## config.mk

```make
export PLATFORM = ihp-sg13g2
export DESIGN_NAME = seq_restoring_divider
export DESIGN_NICKNAME = d
export VERILOG_FILES = /design/src/rtl/seq_restoring_divider.sv
export SDC_FILE = /design/constraint.sdc
export NUM_CORES = 1
export LEC_CHECK = 0
export BUFFER_PORTS_ARGS = -buffer_cell sg13g2_buf_2
export CAP_MARGIN = 40
export CORE_MARGIN = 20
export CORE_UTILIZATION = 40
export CTS_CLUSTER_SIZE = 5
export DETAILED_ROUTE_END_ITERATION = 10
export GPL_TIMING_DRIVEN = 0
export PLACE_DENSITY = 0.57
export SLEW_MARGIN = 20
export SYNTH_ARGS = -nofsm -noshare
export SYNTH_HDL_FRONTEND = slang
export SYNTH_SLANG_ARGS = --single-unit
```

## constraint.sdc

```tcl
create_clock -name clk -period 2.3 [get_ports clk]
set_input_delay 0.115 -clock clk [delete_from_list [all_inputs] [get_ports clk]]
set_output_delay 0.115 -clock clk [all_outputs]
set_load 0.02 [all_outputs]
```

## src/rtl/seq_restoring_divider.sv

```systemverilog
// Multi-cycle unsigned restoring divider.
// One shift-and-subtract step per clock; start/done handshake with
// results held from the done cycle until the next accepted start.
module seq_restoring_divider #(
   parameter int WIDTH = 4
) (
   input  logic             clk,
   input  logic             reset,
   input  logic             start,
   input  logic [WIDTH-1:0] dividend,
   input  logic [WIDTH-1:0] divisor,
   output logic             busy,
   output logic             done,
   output logic [WIDTH-1:0] quotient,
   output logic [WIDTH-1:0] remainder,
   output logic             div_by_zero
);

   localparam int CNT_W = (WIDTH > 2) ? $clog2(WIDTH) : 1;
   localparam logic [CNT_W-1:0] LAST_STEP = CNT_W'(WIDTH - 1);

   typedef enum logic [1:0] {
      S_IDLE = 2'd0,
      S_RUN  = 2'd1,
      S_DONE = 2'd2
   } state_t;

   state_t           r_state;
   state_t           w_state_next;

   // Working partial remainder. The remainder is always below the divisor,
   // so it fits in WIDTH bits between steps; the extra bit only exists
   // transiently in the shifted value fed to the trial subtract.
   logic [WIDTH-1:0] r_rem_work;
   logic [WIDTH-1:0] r_quo_work;
   logic [WIDTH-1:0] r_divisor;
   logic [CNT_W-1:0] r_cnt;

   logic [WIDTH-1:0] r_quotient;
   logic [WIDTH-1:0] r_remainder;
   logic             r_dbz;

   logic             w_accept;
   logic             w_zero_div;
   logic             w_last;
   logic [WIDTH:0]   w_shift_r;
   logic [WIDTH:0]   w_trial;
   logic             w_borrow;
   logic [WIDTH-1:0] w_r_step;
   logic [WIDTH-1:0] w_q_step;

   assign w_accept   = (r_state == S_IDLE) && start;
   assign w_zero_div = (divisor == '0);
   assign w_last     = (r_cnt == LAST_STEP);

   // One restoring step: shift {R,Q} left, trial-subtract the divisor,
   // keep the difference and set the quotient bit only when no borrow.
   assign w_shift_r = {r_rem_work, r_quo_work[WIDTH-1]};
   assign w_trial   = w_shift_r - {1'b0, r_divisor};
   assign w_borrow  = w_trial[WIDTH];
   assign w_r_step  = w_borrow ? w_shift_r[WIDTH-1:0] : w_trial[WIDTH-1:0];
   assign w_q_step  = {r_quo_work[WIDTH-2:0], ~w_borrow};

   // Next-state logic for the IDLE/RUN/DONE sequencer.
   always_comb begin
      w_state_next = r_state;
      case (r_state)
         S_IDLE: begin
            if (w_accept) begin
               w_state_next = w_zero_div ? S_DONE : S_RUN;
            end
         end
         S_RUN: begin
            if (w_last) begin
               w_state_next = S_DONE;
            end
         end
         S_DONE:  w_state_next = S_IDLE;
         default: w_state_next = S_IDLE;
      endcase
   end

   // State register.
   always_ff @(posedge clk) begin
      if (reset) begin
         r_state <= S_IDLE;
      end else begin
         r_state <= w_state_next;
      end
   end

   // Operand capture, iteration datapath and result registers.
   always_ff @(posedge clk) begin
      if (reset) begin
         r_rem_work  <= '0;
         r_quo_work  <= '0;
         r_divisor   <= '0;
         r_cnt       <= '0;
         r_quotient  <= '0;
         r_remainder <= '0;
         r_dbz       <= 1'b0;
      end else begin
         case (r_state)
            S_IDLE: begin
               if (w_accept && !w_zero_div) begin
                  r_rem_work <= '0;
                  r_quo_work <= dividend;
                  r_divisor  <= divisor;
                  r_cnt      <= '0;
               end else if (w_accept) begin
                  r_quotient  <= '1;
                  r_remainder <= dividend;
                  r_dbz       <= 1'b1;
               end
            end
            S_RUN: begin
               r_rem_work <= w_r_step;
               r_quo_work <= w_q_step;
               r_cnt      <= r_cnt + 1'b1;
               // The final step lands directly in the result registers so
               // they change exactly on entry to DONE.
               if (w_last) begin
                  r_quotient  <= w_q_step;
                  r_remainder <= w_r_step;
                  r_dbz       <= 1'b0;
               end
            end
            default: begin
            end
         endcase
      end
   end

   assign busy        = (r_state != S_IDLE);
   assign done        = (r_state == S_DONE);
   assign quotient    = r_quotient;
   assign remainder   = r_remainder;
   assign div_by_zero = r_dbz;

endmodule
```

==> results of run 1 <==
[through the flow]
stage / total power [uW] / cells / worst slack (ns) / utilization, %
2_1_floorplan: 702 / 212 / 1.10 / -
3_3_place_gp: 733 / 232 / 0.876 / 47.5
3_5_place_dp: 740 / 242 / 0.846 / 48.6
4_1_cts: 930 / 250 / 0.798 / 49.9
5_1_grt: 962 / 250 / 0.731 / 49.9
6_report: 922 / 250 / 0.813 / 49.9
[cell usage after synthesis]
master / instances / area, um2
a221oi_1: 3 / 43.5
xnor2_1: 3 / 43.5
buf_2: 2 / 18.1
a21oi_1: 15 / 136
dfrbpq_1: 25 / 1220
nor2_1: 20 / 145
nand2_1: 14 / 102
nand4_1: 4 / 43.5
nand3_1: 9 / 81.6
a21oi_2: 2 / 29.0
nor3_1: 8 / 72.6
mux2_2: 2 / 39.9
nor4_2: 1 / 21.8
inv_1: 6 / 32.7
nand3b_1: 3 / 38.1
and2_1: 4 / 36.3
nor4_1: 2 / 21.8
or4_2: 1 / 16.3
nor2b_2: 1 / 12.7
or2_1: 3 / 27.2
o21ai_1: 19 / 172
a21o_1: 1 / 12.7
nor2b_1: 11 / 99.8
a22oi_1: 6 / 65.1
and3_1: 3 / 38.1
or4_1: 1 / 14.5
tiehi: 1 / 7.26
nand2b_1: 7 / 63.5
mux2_1: 3 / 54.4
buf_1: 8 / 58.1
[cells in the final DEF, fill, tap and decap left out, types with 4 or more instances in the layout]
cell       n
nand2b_1   7
buf_2     22
o21ai_1   19
buf_1     18
dfrbpq_1  25
buf_4      5
and2_1     4
nand4_1    4
nand2_1   14
nor2_1    20
nor3_1     8
inv_1      9
a22oi_1    6
nand3_1    9
nor2b_1   11
tiehi     25
a21oi_1   15
[worst max-delay path, stage by stage (launching register included)]
cell and delay, ns:
dfrbpq_1 0.25, nor2b_2 0.20, a21oi_2 0.14, o21ai_1 0.15, xnor2_1 0.31, mux2_2 0.25, nand2b_1 0.08
[worst max path at each step]
| stage | startpoint | end | slack [ns] | cells past startpoint |
|---|---|---|---|---|
| floorplan | r_divisor[0] | r_rem_work[1] | 1.10 | 6 |
| global placement | r_divisor[0] | r_rem_work[1] | 0.88 | 6 |
| detailed placement | r_divisor[0] | r_rem_work[1] | 0.85 | 6 |
| CTS | r_divisor[0] | r_rem_work[1] | 0.80 | 6 |
| global route | r_divisor[0] | r_rem_work[1] | 0.73 | 6 |
| finish | r_divisor[0] | r_rem_work[1] | 0.81 | 6 |
[where the power goes]
group          internal, uW  switching (uW)
clock                  84.5             106
combinational          43.7            65.9
sequential              610            11.5
[kinds of logic (layout without fill, tap and decap cells)]
kind of cell / Yosys count / in the layout
simple gates: 92 / 92
compound gates: 46 / 46
flops: 25 / 25
buf+inv: 16 / 54
mux: 5 / 5
xor+xnor: 3 / 3
other cells: 1 / 25
[cell type report]
cell class              instances  area share [%]
multi-input cells             146            43.5
flip-flops and latches         25            37.2
repair buffers                 30            7.72
tie cells                      25            5.52
plain buffers                  10            2.32
clock buffers                   5            2.21
inverters                       6           0.993
clock inverters                 3           0.496
[per-layer routing]
metal / vias up / GRT usage, % / part of all wire [%]
Metal1: 780 / - / -
Metal2: 631 / 13.2 / 54
Metal3: 22 / 8.53 / 45
Metal4: 0 / 0 / 1.2
Metal5: - / 0 / 0
[registers in the layout, summed over array words and instances, names as in the netlist]
register / flops
quotient: 4
r_state: 2
remainder: 4
r_quo_work: 4
r_divisor: 4
r_cnt: 2
r_rem_work: 4
div_by_zero: 1
==> flow_summary.ini, run 1 <==
[synthesis]
synth_mux_area_share_pct = 3.40
synth_compound_area_share_pct = 16.6
synth-simple-area-share_pct = 30.1
synth.avg_cell_area_um2 = 14.7
synth_comb_area_leader = simple AND/OR/NAND/NOR gates
syn_area_um2 = 2770
ys_seq_elements = 25
yosys_warnings = 1
seq_area_frac_synth_pct = 44.2
synth-xor-area-share_pct = 1.57
synth_cell_types = 30
syn_inst = 188

[clock_tree]
cts_resized = 0
cts_inserted_buffers = 5
clk-insertion-delay-late_ns = 0.21
path_clk_slew_ns = 0.06
clockBufferDepth = 2
clock-root-buffer = buf_4
clock_sinks = 25
cts_tree = done
postCtsHoldBufs = 0
htreeDepth = 2
cts_setup_buffers = 0

[critical_path]
start_kind = flop
r2r_end = r_rem_work[1]
arrival_ns = 1.57
cp_max_fo = 6
cp_data_required_time_ns = 2.38
r2r-start = r_divisor[0]
r2r_setup_slack_ns = 0.81
ff2ff_path_depth = 6
end_kind = flop
crit_type = flop to flop

[global_routing]
grt_first_pass_wirelength_um = 8920
grt_pass1_vias = 1465
grt_usage_pct = 5.28
grt_max_degree = 9
antenna_found_initial = 0
grt_overflow = 0

[place]
hpwl_um = 4480
gp_congestion = 0.503
placed_area_um2 = 3200
numPortBuffers = 20

[layout]
multiInputGateArea_um2 = 1430
nets = 260
register_area_um2 = 1220
area_delta_synth_final_pct = 18.7
stdcell_area_um2 = 3290
drive_gt1_share_pct = 13.6
antennaDiodeCount = 0
fillers = 398

[floorplan]
die_y_um = 123
io_pins = 22
core_area_um2 = 6590
initial_core_util_pct = 42.1
die-area_um2 = 15200
die_x_um = 123
rows = 21
num_tap_cells = 0

[route]
postRouteAntennaNets = 0
drc = 0
drt_iter0_markers = 38
metal3WireLength_um = 2520
vias_per_cell = 5.73
wl_metal4_um = 68
dr_total_vias = 1433
routed_wl_um = 5660
wl_metal2_um = 3070
wl_per_cell_um = 22.6
dr.pass1.iters = 4

[flow_run]
drv_cap = 0

[sta]
period_share_pct = 64.7
hold_ws_ns = 0.117
fin_skew_ns = 0.00851
finalSetupViolCount = 0
drv_fanout = 0
finalHoldViolCount = 0
slew_headroom_pct = 86.7
max_freq_ghz = 0.672
maxSlewViolCount = 0
tightestPinTransition_ns = 0.334
final.setup.tns_ns = 0
finalCriticalPeriod_ns = 1.49
rsz0062_at_grt = no

[power]
p_leak_uw = 0.217
peakVddDrop_mv = 1.50
power_density_nw_per_um2 = 280

[hold_path]
min_to = r_divisor[2]
hold_depth = 3
min_from = divisor[2]
holdCritPathClass = input port to flop

[status]
outcome = complete, no violations
(Power assumes the default switching activity.)
==> run 2: changes to the inputs <==
==> constraint.sdc (replaced) <==
create_clock -name clk -period 1.5 [get_ports clk]
set_input_delay 0.075 -clock clk [delete_from_list [all_inputs] [get_ports clk]]
set_output_delay 0.075 -clock clk [all_outputs]
set_load 0.02 [all_outputs]
==> run 2 against run 1 <==
Combinational power increased by 64%. Maximum frequency increased by 7.6%. Routed wire length increased by 1.1%. Non-clock buffer count increased by 1. Worst setup slack got worse by 0.69 ns. Hold slack got worse by 0.040 ns.
==> flow_summary.ini, run 2 (synthesis results as in run 1) <==
[critical_path]
start_kind = flop
crit_slowest_cell = dfrbpq_1
ff2ff_path_depth = 7
arrival_ns = 1.47
cp_max_fo = 6
crit_type = flop to flop
crit_buf_inv = 1
critPathMaxStageDelay_ns = 0.25
crit_cells = 7
crit_chain = nor2b_2 > a21oi_2 > o21ai_1 > xnor2_1 > buf_8 > mux2_2 > nand2b_1
cp_data_required_time_ns = 1.58
end_kind = flop
crit_family = compound AO/OA/AOI/OAI gates

[global_routing]
grt_first_pass_wirelength_um = 8960
grt_pass1_vias = 1466
grt_max_degree = 9
grt_overflow = 0
antenna_found_initial = 0
grt_usage_pct = 5.31

[floorplan]
rows = 21
die_x_um = 123
initial_core_util_pct = 42.1
io_pins = 22
num_tap_cells = 0
core_area_um2 = 6590
die-area_um2 = 15200
die_y_um = 123

[sta]
drv_fanout = 0
finalSetupViolCount = 0
maxSlewViolCount = 0
finalHoldViolCount = 0
max_freq_ghz = 0.723
fin_skew_ns = 0.00752
rsz0062_at_grt = no
final.setup.tns_ns = 0
period_share_pct = 92.2
slew_headroom_pct = 90.9
tightestPinTransition_ns = 0.229
finalCriticalPeriod_ns = 1.38

[layout]
antennaDiodeCount = 0
register_area_um2 = 1220
nets = 261
drive_gt1_share_pct = 13.9
multiInputGateArea_um2 = 1430
mostFrequentLayoutCells = dfrbpq_1 (25), tiehi (25), buf_2 (22)
post-route-util_pct = 50.3
area_delta_synth_final_pct = 19.5
fillers = 398

[power]
peakVddDrop_mv = 2.30
power_switching_uw = 285
p_leak_uw = 0.216
internal-power_uw = 1140
sw_frac_of_total_pct = 20.0
power_density_nw_per_um2 = 430
pwr-share-seq_pct = 66.8
clkPwrFrac_pct = 20.6
combPwrFrac_pct = 12.6

[route]
wl_per_cell_um = 22.8
routed_wl_um = 5720
dr.pass1.iters = 4
postRouteAntennaNets = 0
dr_total_vias = 1461
vias_per_cell = 5.82
drt_iter0_markers = 71
drc = 0

[place]
gp_congestion = 0.503
hpwl_um = 4480
numPortBuffers = 20

[clock_tree]
path_clk_slew_ns = 0.06
cts_setup_buffers = 1
clk-insertion-delay-late_ns = 0.21
clock-root-buffer = buf_4
postCtsHoldBufs = 0
clockBufferDepth = 2
clock_sinks = 25
cts_inserted_buffers = 5
htreeDepth = 2
cts_resized = 0
cts_tree = done

[hold_path]
holdCritPathClass = input port to flop
hold_depth = 3

[flow_run]
drv_cap = 0

[status]
outcome = complete, no violations
==> run 2: cell types whose count changed in the layout (fill, tap and decap cells not counted), sizes merged <==
cell / before / now
buf: 45 / 46
==> run 2: path summary, 6_finish.rpt <==
path	slack [ns]	endpoint	start
max	0.12	r_rem_work[1]	r_divisor[0]
min	0.08	r_divisor[2]	divisor[2]
max reg2reg	0.12	r_rem_work[1]	r_divisor[0]
min reg2reg	0.31	div_by_zero	div_by_zero
==> run 2: worst min-delay path, cell delays in order <==
cell     delay [ns]
buf_2          0.07
a22oi_1        0.08
nor2_1         0.04
==> run 2: layout make-up <==
class,instances,area share [%]
plain buffers,10,2.30
clock buffers,5,2.19
clock inverters,3,0.493
inverters,6,0.986
multi-input cells,146,43.2
flip-flops and latches,25,37.0
tie cells,25,5.48
repair buffers,31,8.38
==> run 2: per-stage QoR <==
step	total power (uW)	cell area, um2	hold WS [ns]	std cells	worst slack (ns)
after CTS	1440	3310	0.0673	251	0.132
after global placement	1120	3130	0.292	232	0.0759
after global routing	1490	3310	0.0844	251	0.0217
after floorplan	1080	2950	0.203	212	0.305
final	1430	3310	0.0774	251	0.118
after detailed placement	1130	3200	0.288	242	0.0465
==> run 2: metal layers <==
layer | vias up | wire [um] | global-route usage, %
Metal1 | 782 | - | -
Metal2 | 646 | 3090 | 13.2
Metal3 | 33 | 2520 | 8.57
Metal4 | 0 | 111 | 0
Metal5 | - | 0 | 0
==> run 2: power by group through the flow <==
stage               Sequential, uW  Clock (uW)  Combinational, uW
floorplan                      963           0                114
global placement               965           0                159
detailed placement             966           0                169
CTS                            952         304                180
global route                   953         333                200
finish                         953         293                180
